===== src/rtl/datapath.sv =====
// Register-transfer datapath of the accumulator processor: AC, PC, REM, RDM, RI, N, Z, OUT,
// the ALU, the memory port and the combinational instruction/mode decode fed back to control.
module datapath #(
    parameter int WIDTH = 8
) (
    input  logic             clk,
    input  logic             rst_n,
    input  logic             writeAC,
    input  logic             writePC,
    input  logic             writeN,
    input  logic             writeZ,
    input  logic             writeRDM,
    input  logic             writeRI,
    input  logic             writeOUT,
    input  logic             writeREM,
    input  logic             writeMEM,
    input  logic             selectREM,
    input  logic             incrementPC,
    input  logic [1:0]       selectRDM,
    input  logic [2:0]       opULA,
    input  logic [WIDTH-1:0] in_data,
    input  logic [WIDTH-1:0] mem_rdata,
    output logic [WIDTH-1:0] mem_addr,
    output logic [WIDTH-1:0] mem_wdata,
    output logic             mem_we,
    output logic [WIDTH-1:0] out_data,
    output logic             sNOP,
    output logic             sSTA,
    output logic             sLDA,
    output logic             sADD,
    output logic             sSUB,
    output logic             sAND,
    output logic             sOR,
    output logic             sNOT,
    output logic             sJ,
    output logic             sJN,
    output logic             sJZ,
    output logic             sIN,
    output logic             sOUT,
    output logic             sSHR,
    output logic             sSHL,
    output logic             sHLT,
    output logic             sDIR,
    output logic             sIND,
    output logic             sIM,
    output logic             sSOP,
    output logic             sN,
    output logic             sZ
);

    logic [WIDTH-1:0] ac_reg;
    logic [WIDTH-1:0] pc_reg;
    logic [WIDTH-1:0] rem_reg;
    logic [WIDTH-1:0] rdm_reg;
    logic [WIDTH-1:0] out_reg;
    // RI keeps only the opcode and mode fields; bits [3:2] are never decoded.
    logic [3:0]       ri_op_reg;
    logic [1:0]       ri_mode_reg;
    logic             n_reg;
    logic             z_reg;

    logic [WIDTH-1:0] alu_result;
    logic [WIDTH-1:0] rdm_next;
    logic [WIDTH-1:0] rem_next;
    logic [WIDTH-1:0] pc_next;
    logic [15:0]      op_dec;
    logic [3:0]       mode_dec;

    always_comb begin
        alu_result = rdm_reg;
        case (opULA)
            3'b000:  alu_result = rdm_reg;
            3'b001:  alu_result = ac_reg + rdm_reg;
            3'b010:  alu_result = ac_reg - rdm_reg;
            3'b011:  alu_result = ac_reg & rdm_reg;
            3'b100:  alu_result = ac_reg | rdm_reg;
            3'b101:  alu_result = ~ac_reg;
            3'b110:  alu_result = ac_reg >> 1;
            3'b111:  alu_result = ac_reg << 1;
            default: alu_result = rdm_reg;
        endcase
    end

    always_comb begin
        rdm_next = rdm_reg;
        case (selectRDM)
            2'b00:   rdm_next = mem_rdata;
            2'b01:   rdm_next = ac_reg;
            2'b10:   rdm_next = in_data;
            default: rdm_next = rdm_reg;
        endcase
    end

    assign rem_next = selectREM ? rdm_reg : pc_reg;

    always_comb begin
        pc_next = pc_reg;
        if (writePC) begin
            pc_next = rdm_reg;
        end else if (incrementPC) begin
            pc_next = pc_reg + {{(WIDTH-1){1'b0}}, 1'b1};
        end
    end

    // All registers sample pre-edge values, so simultaneous strobes never chain.
    always_ff @(posedge clk or negedge rst_n) begin
        if (!rst_n) begin
            ac_reg      <= '0;
            pc_reg      <= '0;
            rem_reg     <= '0;
            rdm_reg     <= '0;
            out_reg     <= '0;
            ri_op_reg   <= '0;
            ri_mode_reg <= '0;
            n_reg       <= 1'b0;
            z_reg       <= 1'b0;
        end else begin
            pc_reg <= pc_next;
            if (writeAC)  ac_reg  <= alu_result;
            if (writeREM) rem_reg <= rem_next;
            if (writeRDM) rdm_reg <= rdm_next;
            if (writeOUT) out_reg <= ac_reg;
            if (writeRI) begin
                ri_op_reg   <= rdm_reg[7:4];
                ri_mode_reg <= rdm_reg[1:0];
            end
            if (writeN) n_reg <= alu_result[WIDTH-1];
            if (writeZ) z_reg <= (alu_result == '0);
        end
    end

    generate
        for (genvar gi = 0; gi < 16; gi++) begin : g_op_dec
            assign op_dec[gi] = (ri_op_reg == 4'(gi));
        end
        for (genvar gi = 0; gi < 4; gi++) begin : g_mode_dec
            assign mode_dec[gi] = (ri_mode_reg == 2'(gi));
        end
    endgenerate

    assign sNOP = op_dec[0];
    assign sSTA = op_dec[1];
    assign sLDA = op_dec[2];
    assign sADD = op_dec[3];
    assign sSUB = op_dec[4];
    assign sAND = op_dec[5];
    assign sOR  = op_dec[6];
    assign sNOT = op_dec[7];
    assign sJ   = op_dec[8];
    assign sJN  = op_dec[9];
    assign sJZ  = op_dec[10];
    assign sIN  = op_dec[11];
    assign sOUT = op_dec[12];
    assign sSHR = op_dec[13];
    assign sSHL = op_dec[14];
    assign sHLT = op_dec[15];

    assign sDIR = mode_dec[0];
    assign sIND = mode_dec[1];
    assign sIM  = mode_dec[2];
    assign sSOP = mode_dec[3];

    assign sN        = n_reg;
    assign sZ        = z_reg;
    assign mem_addr  = rem_reg;
    assign mem_wdata = rdm_reg;
    assign mem_we    = writeMEM;
    assign out_data  = out_reg;

endmodule


===== config.mk =====
export PLATFORM = asap7
export DESIGN_NAME = datapath
export DESIGN_NICKNAME = d
export VERILOG_FILES = /design/src/rtl/datapath.sv
export SDC_FILE = /design/constraint.sdc
export NUM_CORES = 1
export LEC_CHECK = 0
export ABC_AREA = 1
export BUFFER_PORTS_ARGS = -buffer_cell BUFx2_ASAP7_75t_R
export CAP_MARGIN = 5
export CORE_MARGIN = 1.2
export CORE_UTILIZATION = 37
export CORNER = TC
export CTS_CLUSTER_SIZE = 10
export DETAILED_ROUTE_END_ITERATION = 10
export SETUP_SLACK_MARGIN = 20.0
export SLEW_MARGIN = 20
export SYNTH_ARGS = -nofsm -noshare
export SYNTH_HDL_FRONTEND = slang
export SYNTH_SLANG_ARGS = --single-unit

===== constraint.sdc =====
# times in ps, capacitances in fF
create_clock -name clk -period 1190 [get_ports clk]
set_input_delay 238 -clock clk [delete_from_list [all_inputs] [get_ports clk]]
set_output_delay 238 -clock clk [all_outputs]
set_load 0.5 [all_outputs]

===== asap7_excerpts/config.mk =====
# Excerpt of asap7/config.mk
# The design's config.mk overrides what is set with ?=.
export DONT_USE_CELLS          = *x1p*_ASAP7* *xp*_ASAP7*
export DONT_USE_CELLS          += SDF* ICG*
export IO_PLACER_H             ?= M4
export IO_PLACER_V             ?= M5
export PLACE_DENSITY ?= 0.60
export MIN_ROUTING_LAYER       ?= M2
export MIN_CLK_ROUTING_LAYER   ?= M4
export MAX_ROUTING_LAYER       ?= M7

===== asap7_excerpts/tech.lef =====
# Excerpt of asap7/lef/asap7_tech_1x_201209.lef
LAYER M1
  TYPE ROUTING ;
  DIRECTION VERTICAL ;
  PITCH 0.036 ;
  WIDTH 0.018 ;
END M1
LAYER M2
  TYPE ROUTING ;
  DIRECTION HORIZONTAL ;
  WIDTH 0.018 ;
  PITCH 0.045 0.036 ;
END M2
LAYER M3
  TYPE ROUTING ;
  DIRECTION VERTICAL ;
  PITCH 0.036 ;
  WIDTH 0.018 ;
END M3
LAYER M4
  TYPE ROUTING ;
  DIRECTION HORIZONTAL ;
  PITCH 0.048 ;
  WIDTH 0.024 ;
END M4
LAYER M5
  TYPE ROUTING ;
  DIRECTION VERTICAL ;
  PITCH 0.048 ;
  WIDTH 0.024 ;
END M5
LAYER M6
  TYPE ROUTING ;
  DIRECTION HORIZONTAL ;
  PITCH 0.064 ;
  WIDTH 0.032 ;
END M6
LAYER M7
  TYPE ROUTING ;
  DIRECTION VERTICAL ;
  PITCH 0.064 ;
  WIDTH 0.032 ;
  TYPE ROUTING ;
  DIRECTION VERTICAL ;
END M7
# Excerpt of asap7/lef/asap7sc7p5t_28_R_1x_220121a.lef
SITE asap7sc7p5t
  CLASS CORE ;
  SIZE 0.054 BY 0.270 ;
END asap7sc7p5t

===== asap7_excerpts/setRC.tcl =====
# Excerpt of asap7/setRC.tcl
# Resistance in kohm and capacitance in fF, per um of wire. Final timing uses extracted values instead.
set_layer_rc -layer M2 -resistance 4.62311E-02 -capacitance 1.84542E-01
set_layer_rc -layer M3 -resistance 3.63251E-02 -capacitance 1.53955E-01
set_layer_rc -layer M4 -resistance 2.03083E-02 -capacitance 1.89434E-01
set_layer_rc -layer M5 -resistance 1.93005E-02 -capacitance 1.71593E-01
set_layer_rc -layer M6 -resistance 1.18619E-02 -capacitance 1.76146E-01
set_layer_rc -layer M7 -resistance 1.25311E-02 -capacitance 1.47030E-01
set_wire_rc -signal -resistance 3.23151E-02 -capacitance 1.73323E-01
set_wire_rc -clock -resistance 5.13971E-02 -capacitance 1.44549E-01

===== asap7_excerpts/cells.lib =====
/* Excerpt of the cell library that the flow read, with its values unchanged. It holds, for a
   selection of cell families, the type with the most total area after synthesis of run 1. Some
   cells of the worst setup path after synthesis of run 1 are included. Some of that path's arcs
   have their delay table, in full. Of an arc's conditions, only those that set its delay on the
   path are kept. All files have the units and conditions of the first. Everything else is left out.
   */
/* asap7/lib/NLDM/asap7sc7p5t_AO_RVT_TT_nldm_211120.lib.gz */
library (asap7sc7p5t_AO_RVT_TT_nldm_211120) {
  delay_model : table_lookup;
  capacitive_load_unit (1,ff);
  leakage_power_unit : "1pW";
  time_unit : "1ps";
  voltage_unit : "1V";
  input_threshold_pct_fall : 50;
  input_threshold_pct_rise : 50;
  nom_temperature : 25;
  nom_voltage : 0.7;
  output_threshold_pct_fall : 50;
  output_threshold_pct_rise : 50;
  slew_lower_threshold_pct_fall : 10;
  slew_lower_threshold_pct_rise : 10;
  slew_upper_threshold_pct_fall : 90;
  slew_upper_threshold_pct_rise : 90;
  operating_conditions (PVT_0P7V_25C) {
    process : 1;
    temperature : 25;
    voltage : 0.7;
  }
  cell (AOI21x1_ASAP7_75t_R) {
    area : 0.11664;
    leakage_power () {
      value : 126.959;
    }
    pin (Y) {
      direction : output;
      function : "(!A1 * !B) + (!A2 * !B)";
    }
    pin (A1) {
      direction : input;
      capacitance : 1.11252;
    }
    pin (A2) {
      direction : input;
      capacitance : 0.963289;
    }
    pin (B) {
      direction : input;
      capacitance : 1.13437;
    }
  }
}
/* asap7/lib/NLDM/asap7sc7p5t_OA_RVT_TT_nldm_211120.lib.gz */
library (asap7sc7p5t_OA_RVT_TT_nldm_211120) {
  cell (OAI21x1_ASAP7_75t_R) {
    area : 0.11664;
    leakage_power () {
      value : 140.085;
    }
    pin (Y) {
      direction : output;
      function : "(!A1 * !A2) + (!B)";
    }
    pin (A1) {
      direction : input;
      capacitance : 1.1124;
    }
    pin (A2) {
      direction : input;
      capacitance : 0.952497;
    }
    pin (B) {
      direction : input;
      capacitance : 1.25069;
    }
  }
}
/* asap7/lib/NLDM/asap7sc7p5t_SEQ_RVT_TT_nldm_220123.lib */
library (asap7sc7p5t_SEQ_RVT_TT_nldm_220123) {
  cell (DFFASRHQNx1_ASAP7_75t_R) {
    area : 0.37908;
    leakage_power () {
      value : 288.555;
    }
    pin (QN) {
      direction : output;
      function : "IQN";
    }
    pin (CLK) {
      direction : input;
      capacitance : 0.462899;
    }
    pin (D) {
      direction : input;
      capacitance : 0.561679;
    }
    pin (RESETN) {
      direction : input;
      capacitance : 0.73979;
    }
    pin (SETN) {
      direction : input;
      capacitance : 1.07945;
    }
    ff (IQN,IQNN) {
      clear : "!SETN";
      clocked_on : "CLK";
      next_state : "!D";
      preset : "!RESETN";
    }
  }
}
/* asap7/lib/NLDM/asap7sc7p5t_SIMPLE_RVT_TT_nldm_211120.lib.gz */
library (asap7sc7p5t_SIMPLE_RVT_TT_nldm_211120) {
  lu_table_template (delay_template_7x7_x1) {
    variable_1 : input_net_transition;
    variable_2 : total_output_net_capacitance;
  }
  cell (FAx1_ASAP7_75t_R) {
    area : 0.20412;
    pin (CON) {
      direction : output;
      function : "(!A * !B) + (!A * !CI) + (!B * !CI)";
    }
    pin (SN) {
      direction : output;
      function : "(A * B * !CI) + (A * !B * CI) + (!A * B * CI) + (!A * !B * !CI)";
      timing () {
        related_pin : "CON";
        timing_sense : negative_unate;
        timing_type : combinational_fall;
        when : "(A * B * !CI)";
        cell_fall (delay_template_7x7_x1) {
          index_1 ("5, 10, 20, 40, 80, 160, 320");
          index_2 ("0.72, 1.44, 2.88, 5.76, 11.52, 23.04, 46.08");
          values ( \
            "9.12427, 12.398, 18.7909, 31.5272, 56.9556, 107.771, 209.391", \
            "10.8285, 14.1095, 20.6066, 33.3658, 58.81, 109.612, 211.192", \
            "14.0135, 17.6039, 24.0146, 36.8151, 62.3052, 113.18, 214.715", \
            "18.2866, 23.1746, 31.0126, 44.0089, 69.345, 120.212, 221.661", \
            "23.8213, 30.5483, 41.0534, 57.5739, 83.5708, 133.98, 235.823", \
            "30.8099, 39.9598, 54.6252, 76.8691, 110.184, 161.981, 263.522", \
            "39.1439, 51.6344, 71.6335, 102.424, 148.252, 215.907, 320.89" \
          );
        }
      }
    }
    pin (A) {
      direction : input;
      capacitance : 1.82696;
    }
    pin (B) {
      direction : input;
      capacitance : 1.99671;
    }
    pin (CI) {
      direction : input;
      capacitance : 1.49446;
    }
  }
  cell (NAND2x1_ASAP7_75t_R) {
    area : 0.08748;
    leakage_power () {
      value : 91.2355;
    }
    pin (Y) {
      direction : output;
      function : "(!A) + (!B)";
      timing () {
        related_pin : "B";
        timing_sense : negative_unate;
        timing_type : combinational;
        cell_rise (delay_template_7x7_x1) {
          index_1 ("5, 10, 20, 40, 80, 160, 320");
          index_2 ("0.72, 1.44, 2.88, 5.76, 11.52, 23.04, 46.08");
          values ( \
            "8.419, 11.4826, 17.3441, 28.825, 51.5979, 97.0323, 187.847", \
            "10.162, 13.1686, 19.0423, 30.5922, 53.3917, 98.8044, 189.635", \
            "13.3084, 16.7799, 22.6515, 34.1504, 57.0868, 102.469, 193.251", \
            "17.7759, 22.5123, 29.8862, 41.8162, 64.6018, 110.272, 200.694", \
            "24.1527, 30.6965, 40.686, 55.8825, 79.3889, 124.63, 215.237", \
            "33.4962, 42.2914, 56.0224, 77.1194, 108.249, 155.287, 246.146", \
            "47.5216, 58.9688, 78.0247, 106.629, 149.89, 212.137, 307.112" \
          );
        }
      }
    }
    pin (A) {
      direction : input;
      capacitance : 0.990183;
    }
    pin (B) {
      direction : input;
      capacitance : 0.990331;
    }
  }
  cell (NOR2x1_ASAP7_75t_R) {
    area : 0.08748;
    leakage_power () {
      value : 82.0628;
    }
    pin (Y) {
      direction : output;
      function : "(!A * !B)";
    }
    pin (A) {
      direction : input;
      capacitance : 1.00136;
    }
    pin (B) {
      direction : input;
      capacitance : 1.01718;
    }
  }
}

### Word-level counts from Yosys, hierarchy flattened

Index checks and enable logic that the tools add are counted.
Widths: inputs -> output; s select.

* add/sub/neg operators: 3
* equality and inequality tests: 27
* muxes and demuxes: 5
* bitwise operators: 3
* reductions and logical operators: 8

Operators with widths (count)
* $pmux 8 s8: 1
* $eq 4x4->1 const B: 8
* $mux 8: 3
* $pmux 8 s3: 1
* $eq 4x3->1 const B: 4
* $eq 3x3->1 const B: 4
* $add 8x1->8 const B: 1
* $add 8x8->8: 1
* $and 8x8->8: 1
* $eq 4x2->1 const B: 2
* $logic_not 8->1: 1
* $not 8->8: 1
* $or 8x8->8: 1
* $sub 8x8->8: 1
* $eq 2x2->1 const B: 3
* $eq 3x2->1 const B: 2
* $eq 2x1->1 const B: 2
* $eq 4x1->1 const B: 1
* $logic_not 2->1: 2
* $logic_not 4->1: 1
* $eq 3x1->1 const B: 1
* $logic_not 3->1: 1
* $reduce_bool 3->1: 1
* $reduce_and 2->1: 1
* $reduce_bool 2->1: 1

* register bits after elaboration: 48
* bits of input ports: 34
* output and inout bits: 47
* word-level logic and storage cells: 55

### Logic depth before layout (Yosys ltp)

Gate-level depths: netlist of run 1.

* depth in word-level cells: 3
* gate-level depth with buffers: 15
* gate-level depth less buffers: 14

### Worst setup path before layout of run 1

No wires, ideal clock.

* path type: input port to flip-flop
* start: in opULA[1]
* end: reg z_reg (netlist: sZ)
* setup time: 22.3 ps
* arrival: 544.0 ps
* slack: 623.7 ps
* stages: 15
* buffers on the path: 1
* path through: BUFx4f INVx3 NOR3x2 NAND2x1 NAND2x1 FAx1 NAND2x1 NAND3x1 NOR3x1 OAI21x1 NOR2x1 OAI21x1 NOR2x1 NAND2x1 OAI21x1

* cells in the longest elaborated chain, start to end: 3
* elaborated cells on any way between the ends: 10

Ends and longest elaborated chain
* start, declared: line 20 `input logic [2:0] opULA,`
* $eq 3x3->1 (tied with other cells): line 71 `case (opULA)`
* $pmux 8 s8 (*): line 71
* $logic_not 8->1 (*): line 128 `if (writeZ) z_reg <= (alu_result == '0);`
* end signal, assigned: line 128
* end, declared: line 60 `logic z_reg;`

Every way passes the cells marked *; elsewhere a longest branch is shown, timed or not.
A chain may end at the register's enable or synchronous reset.

### Worst setup path in the final report of run 1

* start: in opULA[2]
* end: reg z_reg (netlist: sZ)

The elaborated chain is that of the path after synthesis.

### Cells and area after synthesis of run 1, for the excerpt's cell types

Cells by type
* DFFASRHQNx1: count 48, area of all instances 18.196 µm²
* NOR2x1: count 66, area of all instances 5.774 µm²
* OAI21x1: count 35, area of all instances 4.082 µm²
* AOI21x1: count 34, area of all instances 3.966 µm²
* NAND2x1: count 40, area of all instances 3.499 µm²
* FAx1: count 1, area of all instances 0.204 µm²
* other types (35): count 291, area of all instances 27.687 µm²
* total: count 515, area of all instances 63.408 µm²

### Worst setup path after synthesis of run 1, arc by arc

No wires, ideal clock.

* path type: input port to flip-flop
* arrival at the input port: 238.0 ps

Arc by arc
* BUFx4f: timing arc A -> Y, edges fall -> fall, input transition 0.0 ps, output load 7.57 fF, cell delay 20.5 ps
* INVx3: timing arc A -> Y, edges fall -> rise, input transition 17.3 ps, output load 4.27 fF, cell delay 13.8 ps
* NOR3x2: timing arc A -> Y, edges rise -> fall, input transition 16.7 ps, output load 7.27 fF, cell delay 22.8 ps
* NAND2x1: timing arc B -> Y, edges fall -> rise, input transition 35.9 ps, output load 2.71 fF, cell delay 27.6 ps
* NAND2x1: timing arc A -> Y, edges rise -> fall, input transition 32.6 ps, output load 2.95 fF, cell delay 20.3 ps
* FAx1: timing arc B -> CON, edges fall -> rise, input transition 25.9 ps, output load 3.04 fF, cell delay 45.6 ps
* FAx1: timing arc CON -> SN, edges rise -> fall, input transition 75.5 ps, output load 0.95 fF, cell delay 25.3 ps
* NAND2x1: timing arc A -> Y, edges fall -> rise, input transition 37.1 ps, output load 1.26 fF, cell delay 23.4 ps
* NAND3x1: timing arc B -> Y, edges rise -> fall, input transition 26.1 ps, output load 1.86 fF, cell delay 16.4 ps
* NOR3x1: timing arc A -> Y, edges fall -> rise, input transition 21.7 ps, output load 1.25 fF, cell delay 15.8 ps
* OAI21x1: timing arc B -> Y, edges rise -> fall, input transition 21.4 ps, output load 1.01 fF, cell delay 13.7 ps
* NOR2x1: timing arc B -> Y, edges fall -> rise, input transition 14.9 ps, output load 1.25 fF, cell delay 13.4 ps
* OAI21x1: timing arc B -> Y, edges rise -> fall, input transition 16.9 ps, output load 1.00 fF, cell delay 12.6 ps
* NOR2x1: timing arc A -> Y, edges fall -> rise, input transition 13.9 ps, output load 0.99 fF, cell delay 13.1 ps
* NAND2x1: timing arc B -> Y, edges rise -> fall, input transition 15.7 ps, output load 0.95 fF, cell delay 10.1 ps
* OAI21x1: timing arc A2 -> Y, edges fall -> rise, input transition 11.6 ps, output load 0.56 fF, cell delay 11.5 ps

* arrival: 544.0 ps
* data required time: 1167.7 ps
* slack: 623.7 ps

==> results of run 1 <==
[layout make-up]
| class | count | area (um^2) | area share |
|---|---|---|---|
| Clock inverter | 3 | 0.2770 | 0.003859 |
| Tap cell | 94 | 2.741 | 0.03818 |
| Tie cell | 48 | 2.100 | 0.02924 |
| Timing Repair Buffer | 78 | 5.686 | 0.07920 |
| Clock buffer | 5 | 0.5103 | 0.007108 |
| Inverter | 74 | 3.412 | 0.04752 |
| Multi-Input combinational cell | 359 | 38.87 | 0.5414 |
| Sequential cell | 48 | 18.20 | 0.2535 |
[layer usage]
layer	vias up	GRT usage
M7	-	0
M6	0	0
M5	0	0.02305
M4	42	0.01536
M3	230	0.1407
M2	2645	0.1640
M1	1861	-
[worst max-delay path by stage]
stage,from,endpoint,depth (start not counted)
floorplan,opULA[1],sZ,15
global placement,opULA[2],sZ,14
detailed placement,opULA[2],sZ,14
CTS,opULA[2],sZ,14
global route,opULA[2],sZ,14
finish,opULA[2],sZ,14
[metrics by stage]
step | power [uW] | util | worst slack, ps | cell area [um^2]
after floorplan | 168.2 | - | 623.7 | 65.46
after global placement | 185.7 | 0.4299 | 556.1 | 71.00
after detailed placement | 186.7 | 0.4299 | 551.1 | 71.00
after CTS | 212.3 | 0.4347 | 617.7 | 71.79
after global routing | 220.6 | 0.4347 | 600.4 | 71.79
final | 210.8 | 0.4347 | 615.4 | 71.79
[synth_stat cells, types with 9 or more instances]
master and n:
INVx1 66, NOR2x1 66, DFFASRHQNx1 48, NAND2x1 40
AO21x1 38, OAI21x1 35, AOI21x1 34, AND3x1 29
BUFx2 26, AND2x2 13, OA21x2 13, AO221x1 12
NAND3x1 11, AND4x1 9, AO22x1 9
[power breakdown]
| group | leakage (uW) | total (uW) | internal [uW] | switching, uW |
|---|---|---|---|---|
| sequential | 0.00806 | 68.6 | 51.7 | 16.8 |
| clock | 0.000929 | 26.1 | 9.04 | 17.0 |
| combinational | 0.0370 | 116 | 48.4 | 67.7 |
[worst register-to-register path: stages, from the launching register on]
cell	delay [ps]
DFFASRHQNx1	124
XNOR2x2	59
INVx1	11
NAND2x1	17
NAND2x1	22
FAx1	75
NAND2x1	26
NAND3x1	18
NOR3x1	17
OAI21x1	14
NOR2x1	14
OAI21x1	13
NOR2x1	13
NAND2x1	11
OAI21x1	12
[logic make-up after synthesis]
family,count (synthesis)
other,1
buffers and inverters,107
flip-flops,48
AO/OA/AOI/OAI,153
adder cells (fa/ha/maj),2
XOR/XNOR,11
AND/OR/NAND/NOR,193
[cell usage in the layout (no fill, tap or decap), types with 2 or more instances in the layout]
cell,netlist,layout
NOR2x2,4,4
XNOR2x2,2,2
NAND3x2,2,2
BUFx4,0,5
XOR2x2,8,8
AND3x1,29,29
AOI21x1,34,34
DFFASRHQNx1,48,48
AO21x2,2,2
INVx3,4,5
AO21x1,38,38
NAND2x1,40,40
AND4x1,9,9
AO221x1,12,12
INVx2,4,4
NAND2x2,3,3
OA21x2,13,13
NAND3x1,11,11
AOI22x1,4,4
NOR3x1,6,6
TIEHIx1,1,48
AO32x1,2,2
NOR2x1,66,66
AND2x2,13,13
AOI221x1,2,2
BUFx2,26,78
AOI211x1,2,2
OR3x1,5,5
OAI21x1,35,35
AND5x1,2,2
INVx1,66,66
AO22x1,9,9
==> summary.txt, run 1 <==
status: finished clean
R2R setup slack: 730 ps
simple-gate area share of the yosys netlist: 0.3051
RSZ-0062 raised after global routing: false
crit path buf inv count: 1
Post-CTS Setup Repair Bufs: 0
Post-synth ARST share: 1.000
Post-CTS Hold Fix Bufs: 0
Setup TNS Final: 0 ps
Post-Syn Instances: 515
vias in the first global route: 4527
final hold vios: 0
WL/cell: 1.951 um
largest family of logic cells by synthesized area: simple AND/OR/NAND/NOR gates
WL M3: 664 um
Clk Latency, worst-skew pair: 61 ps
crit-path cells: BUFx2, NOR3x2, NAND2x1, NAND2x1, FAx1, NAND2x1, NAND3x1, NOR3x1, OAI21x1, NOR2x1, OAI21x1, NOR2x1, NAND2x1, OAI21x1
post-synthesis xor/xnor area fraction: 0.02805
GR Overflow Total: 0
share of layout cells above drive strength 1: 0.2341
vias per cell: 6.739
WP data required: 1233 ps
post-synthesis adder-cell area fraction: 0.005289
Tmin final: 574.6 ps
WL final: 1.383 mm
fillcell total: 905
largest net degree at the start of global routing: 49
Distinct cells, synth: 41
smallest hold slack: 66.45 ps
Area Overhead vs Synth: 13.22%
Hold Path Class: flop to flop
Chip Height: 15.49 um
Max-Cap Viols: 0
GPL Wtd Cong: 0.5903
CP endpoint kind: flop
Initial Utilization: 0.3839
htree depth: 2
row count: 47
antenna cells: 0
routed vias: 4778
CP arrival: 618 ps
Routed Antenna Nets: 0
final setup vio count: 0
Post-Syn Area: 63.41 um^2
post-synthesis sequential area ratio: 0.2870
Clk pin slew, worst setup/hold paths: 30 ps
cell family with most CP delay: simple AND/OR/NAND/NOR gates
estimated wirelength of the detail-placed design: 1.123 mm
Root Buffer: BUFx4
clock sinks: 48
CTS tree: done
die area: 239.9 um^2
fin. max-slew vios: 0
number of port buffers: 78
Tcrit/Tclk final: 0.4828
cell taking the most area after synthesis: DFFASRHQNx1
CTS max path bufs: 2
Total Routing Usage GR: 0.07062
reg2reg end: sZ
hold depth: 3
WL M2: 549 um
Detailed Route Iter0 Violations: 97
Worst setup SP type: input port
Compound-Gate Fraction of Synth Area: 0.2745
Core Area: 165.1 um^2
Pre-antenna DRT Iters: 3
Hold Path End: sN
Layout Nets: 649
critical path's slowest cell: FAx1
syn avg cell area: 0.1231 um^2
Max VDD drop: 597.4 uV
Non-Filler Instances: 709
Worst Tran Pin Value: 227.2 ps
crit-path max cell delay: 75 ps
Hold Crit Start: sN
Max transition margin: 0.2900
synth top area cells: DFFASRHQNx1, NOR2x1, OAI21x1, AOI21x1, NAND2x1
Critical R2R Launch: mem_wdata[0]
f_max: 1740 MHz
clk_skew: 4.712 ps
# DRC: 0
Top Metal Used: M5
Main synth FF type: DFFASRHQNx1
yosys warns: 1
M4 WL post-DR: 106 um
critical path fanouts, max: 17
Leak: 0.04603 uW
first-pass GRT wire length: 2.231 mm
reg2reg path depth: 14
crit path kind: input port to flop
CTS resizes: 0
I/O pins: 81
Placed Cells: 701
Die Wd: 15.49 um
flops & latches, synth: 48
CTS Buf Count: 5
most frequent CP cell: NAND2x1
top-area cell type share of the netlist area: 0.2870
Power Density: 2937 nW/um^2
Power figures use the tool's default switching activity.
==> inputs of run 2 (changes only) <==
==> constraint.sdc (replaced) <==
# times in ps, capacitances in fF
create_clock -name clk -period 595 [get_ports clk]
set_input_delay 119 -clock clk [delete_from_list [all_inputs] [get_ports clk]]
set_output_delay 119 -clock clk [all_outputs]
set_load 0.5 [all_outputs]
==> summary.txt, run 2 (synthesis results as in run 1) <==
Leak: 0.04653 uW (+1.1%)
grt peak-use layer: M2
Max-Cap Viols: 0 (unchanged)
CTS Buf Count: 5 (unchanged)
Max transition margin: 0.3033 (+0.01329)
Root Buffer: BUFx4
largest net degree at the start of global routing: 49 (unchanged)
WL/cell: 1.980 um (+1.5%)
final hold vios: 0 (unchanged)
GR Overflow Total: 0 (unchanged)
Layout Nets: 652 (+0.46%)
critical path fanouts, max: 13 (-4)
Tcrit/Tclk final: 0.7383
fin. max-slew vios: 0 (unchanged)
CTS max path bufs: 2 (unchanged)
Pre-antenna DRT Iters: 3 (unchanged)
vias per cell: 6.779 (+0.60%)
share of layout cells above drive strength 1: 0.2379 (+0.003718)
GR Util M4: 0.01584 (+0.0004850)
f_max: 2276 MHz
clk_skew: 4.529 ps (-0.1825 ps)
grt M2 use: 0.1635 (-0.0004650)
WL final: 1.410 mm (+2.0%)
routed vias: 4827 (+1.0%)
Post-CTS Hold Fix Bufs: 0 (unchanged)
Power Density: 5928 nW/um^2 (+100%)
Detailed Route Iter0 Violations: 119 (+23%)
reg2reg path depth: 15 (+1)
Worst setup SP type: input port
Tmin final: 439.3 ps
RSZ-0062 raised after global routing: false
htree depth: 2 (unchanged)
R2R setup slack: 169 ps (-561 ps)
WP data required: 638 ps (-595 ps)
first-pass GRT wire length: 2.293 mm (+2.8%)
Area Overhead vs Synth: 13.75%
Chip Height: 15.49 um (unchanged)
Worst setup endpoint: sZ
CP Launch Point: opULA[2]
number of port buffers: 78 (unchanged)
Routed Antenna Nets: 0 (unchanged)
commonest cells after routing, fill and taps aside: BUFx2, INVx1, NOR2x1
Clk pin slew, worst setup/hold paths: 29 ps (about the same)
GPL Wtd Cong: 0.5811 (-1.6%)
Worst Tran Pin Value: 223.0 ps (-4.254 ps)
reg2reg end: sZ
CP endpoint kind: flop
Initial Utilization: 0.3839 (unchanged)
M3 Track Usage GR: 0.1493 (+0.008599)
row count: 47 (unchanged)
Die Wd: 15.49 um (unchanged)
status: finished clean
vias in the first global route: 4572 (+0.99%)
Hold Crit Start: writeN
Total Routing Usage GR: 0.07246 (+0.001844)
fillcell total: 860 (-5.0%)
# DRC: 0 (unchanged)
CP arrival: 483 ps (-135 ps)
Critical R2R Launch: mem_wdata[1]
Clk Latency, worst-skew pair: 60 ps (about the same)
most common library cell in the layout ignoring fill and taps: BUFx2
clock sinks: 48 (unchanged)
Core Area: 165.1 um^2 (unchanged)
crit path kind: input port to flop
estimated wirelength of the detail-placed design: 1.142 mm (+1.7%)
final setup vio count: 0 (unchanged)
Max VDD drop: 1408 uV (+140%)
CTS resizes: 0 (unchanged)
die area: 239.9 um^2 (unchanged)
Setup TNS Final: 0 ps (unchanged)
I/O pins: 81 (unchanged)
Post-CTS Setup Repair Bufs: 0 (unchanged)
antenna cells: 0 (unchanged)
CTS tree: done
Final Power: 427.6 uW (+100%)
Hold Path Class: input port to flop
run 2: changes by cell type in the layout (fill, tap and decap cells not counted), sizes merged:
cell	previous run	this run
INV	77	76
BUF	83	87
run 2: how the worst min path moves through the flow:
stage,end,slack [ps],depth (start not counted)
3_3_place_gp,sN,69,3
2_1_floorplan,sN,66,3
3_5_place_dp,sN,69,3
4_1_cts,sN,64,2
5_1_grt,sN,63,2
6_report,sN,66,2
run 2: power breakdown:
group	switching, uW	total, uW	internal, uW
combinational	139	237	97.6
clock	32.9	55.6	22.7
sequential	31.7	135	103
run 2: layer usage:
layer	wire length, um	part of all wire
M7	0	0
M6	0	0
M5	59	0.042
M4	100	0.071
M3	696	0.49
M2	554	0.39
run 2: cell type report:
cell class / instances / area (um^2) / area share
well taps: 94 / 2.741 / 0.03800
multi-input cells: 359 / 38.87 / 0.5389
clock inverters: 2 / 0.1750 / 0.002426
inverters: 74 / 3.412 / 0.04730
clock buffers: 6 / 0.6853 / 0.009501
tie cells: 48 / 2.100 / 0.02911
flip-flops and latches: 48 / 18.20 / 0.2523
repair buffers: 81 / 5.949 / 0.08247
run 2: critical path, cell delays in order:
cell,delay (ps)
BUFx2,36
INVx3,27
NAND3x2,31
NAND2x1,31
NAND2x1,22
FAx1,75
NAND2x1,24
NAND3x1,18
NOR3x1,17
OAI21x1,14
NOR2x1,14
OAI21x1,13
NOR2x1,14
NAND2x1,11
OAI21x1,12
run 2: stage by stage:
stage	setup slack (ps)	hold WS (ps)	util	instances	instance area, um^2
floorplan	147.7	66.27	-	562	65.46
global placement	96.12	68.63	0.4315	704	71.27
detailed placement	88.50	69.10	0.4315	704	71.27
CTS	156.3	64.03	0.4367	712	72.13
global route	136.0	62.52	0.4367	712	72.13
finish	155.7	65.59	0.4367	712	72.13
==> inputs of run 3 (changes only) <==
==> constraint.sdc (replaced) <==
# times in ps, capacitances in fF
create_clock -name clk -period 360 [get_ports clk]
set_input_delay 72 -clock clk [delete_from_list [all_inputs] [get_ports clk]]
set_output_delay 72 -clock clk [all_outputs]
set_load 0.5 [all_outputs]
==> summary.txt, run 3 (synthesis results as in run 1) <==
CP Launch Point: mem_wdata[1]
Chip Height: 15.49 um (unchanged)
GPL Wtd Cong: 0.5937 (+2.2%)
Worst Tran Pin Value: 132.3 ps (-90.62 ps)
Root Buffer: BUFx4
CTS tree: done
Max VDD drop: 2529 uV (+80%)
failing checks: setup timing
Post-DP Area: 78.22 um^2 (+9.8%)
Max transition margin: 0.5864 (+0.2832)
# DRC: 0 (unchanged)
routed vias: 5127 (+6.2%)
crit-path cells: XNOR2x2, INVx2, NAND2x2, NAND2x2, FAx1, NAND2x1, NAND3x1, NOR3x1, OAI21x1, NOR2x1, OAI21x1, NOR2x1, NAND2x1, OAI21x1
reg2reg path depth: 14 (-1)
Total Routing Usage GR: 0.07763 (+0.005167)
R2R setup slack: -13 ps (-182 ps)
final hold vios: 0 (unchanged)
crit path kind: flop to flop
Pint: 439.7 uW (+97%)
I/O pins: 81 (unchanged)
Die Wd: 15.49 um (unchanged)
grt peak-use layer: M2
Layout Nets: 735 (+13%)
Max-Cap Viols: 0 (unchanged)
Initial Utilization: 0.3839 (unchanged)
first-pass GRT wire length: 2.431 mm (+6.0%)
vias in the first global route: 4828 (+5.6%)
reg2reg end: sZ
Switching Power: 352.8 uW (+73%)
Flop pwr share: 0.262 (-0.054)
M3 Track Usage GR: 0.1584 (+0.009098)
Hold Path Class: input port to flop
grt M2 use: 0.1773 (+0.01381)
vias per cell: 6.449 (-4.9%)
fin. max-slew vios: 0 (unchanged)
clock sinks: 48 (unchanged)
Clk pin slew, worst setup/hold paths: 27 ps (-2 ps)
Final Power: 792.5 uW (+85%)
largest net degree at the start of global routing: 28 (-43%)
htree depth: 2 (unchanged)
Worst setup endpoint: sZ
GR Overflow Total: 0 (unchanged)
Power Density: 9826 nW/um^2 (+66%)
WL final: 1.518 mm (+7.7%)
row count: 47 (unchanged)
number of port buffers: 78 (unchanged)
Worst setup SP type: flop
crit-path max cell delay: 83 ps (+9 ps)
clk_skew: 4.405 ps (-0.1236 ps)
GR Util M4: 0.01924 (+0.003395)
critical path's slowest cell: DFFASRHQNx1
Tcrit/Tclk final: 1.036
Area Overhead vs Synth: 27.20%
estimated wirelength of the detail-placed design: 1.257 mm (+10%)
Critical R2R Launch: mem_wdata[1]
most frequent CP cell: OAI21x1
Detailed Route Iter0 Violations: 76 (-36%)
switching part of the total: 0.4451 (-0.03153)
most common library cell in the layout ignoring fill and taps: BUFx2
RSZ-0062 raised after global routing: true
setup slack after layout: -13.07 ps (-168.8 ps)
WP data required: 401 ps (-237 ps)
critical path fanouts, max: 4 (-9)
status: finished with violations
Setup TNS Final: -13.61 ps (-13.61 ps)
Hold Crit Start: writeN
smallest hold slack: 25.18 ps (-40.40 ps)
Core Area: 165.1 um^2 (unchanged)
antenna cells: 0 (unchanged)
Clk Latency, worst-skew pair: 59 ps (about the same)
Logic pwr share: 0.625 (+0.071)
Tmin final: 373.1 ps
CTS max path bufs: 2 (unchanged)
CP endpoint kind: flop
post-route cell area: 80.66 um^2 (+12%)
CP arrival: 414 ps (-69 ps)
f_max: 2680 MHz
Final Util: 0.4884 (+0.05165)
share of layout cells above drive strength 1: 0.3409 (+0.1031)
Routed Antenna Nets: 0 (unchanged)
CTS Buf Count: 5 (unchanged)
final setup vio count: 3 (+3)
clock group share of total power: 0.113 (-0.017)
WL/cell: 1.909 um (-3.6%)
die area: 239.9 um^2 (unchanged)
Leak: 0.05890 uW (+27%)
commonest cells after routing, fill and taps aside: BUFx2, BUFx3, INVx1
Pre-antenna DRT Iters: 4 (+1)
-- run 3: cell types whose count changed in the layout (fill, tap and decap cells not counted), moves of 2 or more --
| cell | before | now |
|---|---|---|
| NOR2x1 | 66 | 63 |
| BUFx6f | 0 | 11 |
| BUFx2 | 78 | 80 |
| BUFx3 | 3 | 75 |
| NAND2x2 | 3 | 7 |
| INVx4 | 0 | 2 |
| INVx3 | 5 | 1 |
| NOR2x2 | 4 | 7 |
| NAND2x1 | 40 | 36 |
-- run 3: area by class of cell --
class,instances,area (um^2)
Tie cell,48,2.100
Timing Repair Buffer,164,13.85
Clock buffer,8,0.8311
Tap cell,94,2.741
Multi-Input combinational cell,359,39.41
Sequential cell,48,18.20
Fill cell,889,84.49
Inverter,74,3.528
-- run 3: worst min-delay path by stage --
stage               slack, ps  cells after the start          end
floorplan                  51                      0    ac_reg[0]
global placement           71                      2  mem_addr[5]
detailed placement         71                      2  mem_addr[1]
CTS                        24                      2           sN
global route               22                      2           sN
finish                     25                      2           sN
-- run 3: power by group through the flow --
stage	clock (uW)	combinational [uW]	sequential, uW
after floorplan	0	362	197
after global placement	0	471	211
after detailed placement	0	475	211
after CTS	90.8	489	208
after global routing	96.1	521	211
final	89.6	495	208
-- run 3: metrics by stage --
stage,cells,setup slack (ps)
4_1_cts,791,-11.10
3_5_place_dp,775,-26.10
3_3_place_gp,775,-20.81
5_1_grt,795,-25.70
2_1_floorplan,562,-15.84
6_report,795,-13.07
-- run 3: per-layer routing --
metal	wire length, um	part of all wire	up-vias
M3	748	0.49	252
M2	589	0.39	2799
M6	0	0	0
M7	0	0	-
M1	-	-	2031
M4	126	0.083	45
M5	54	0.036	0
-- run 3: timing repair --
item | 4_1_cts | 5_1_grt
gates resized for setup | 7 | 4
setup buffers | 8 | 4
endpoints found under the setup margin | 6 | 7
pin swaps | 23 | 14
hold buffers | 0 | 0
-- run 3: critical path: cells and delay by family (launching register included) --
family	cells	cell delay (ps)
buffers and inverters	1	10
adder cells (fa/ha/maj)	1	56
flip-flops	1	83
AND/OR/NAND/NOR	8	122
XOR/XNOR	1	41
AO/OA/AOI/OAI	3	40
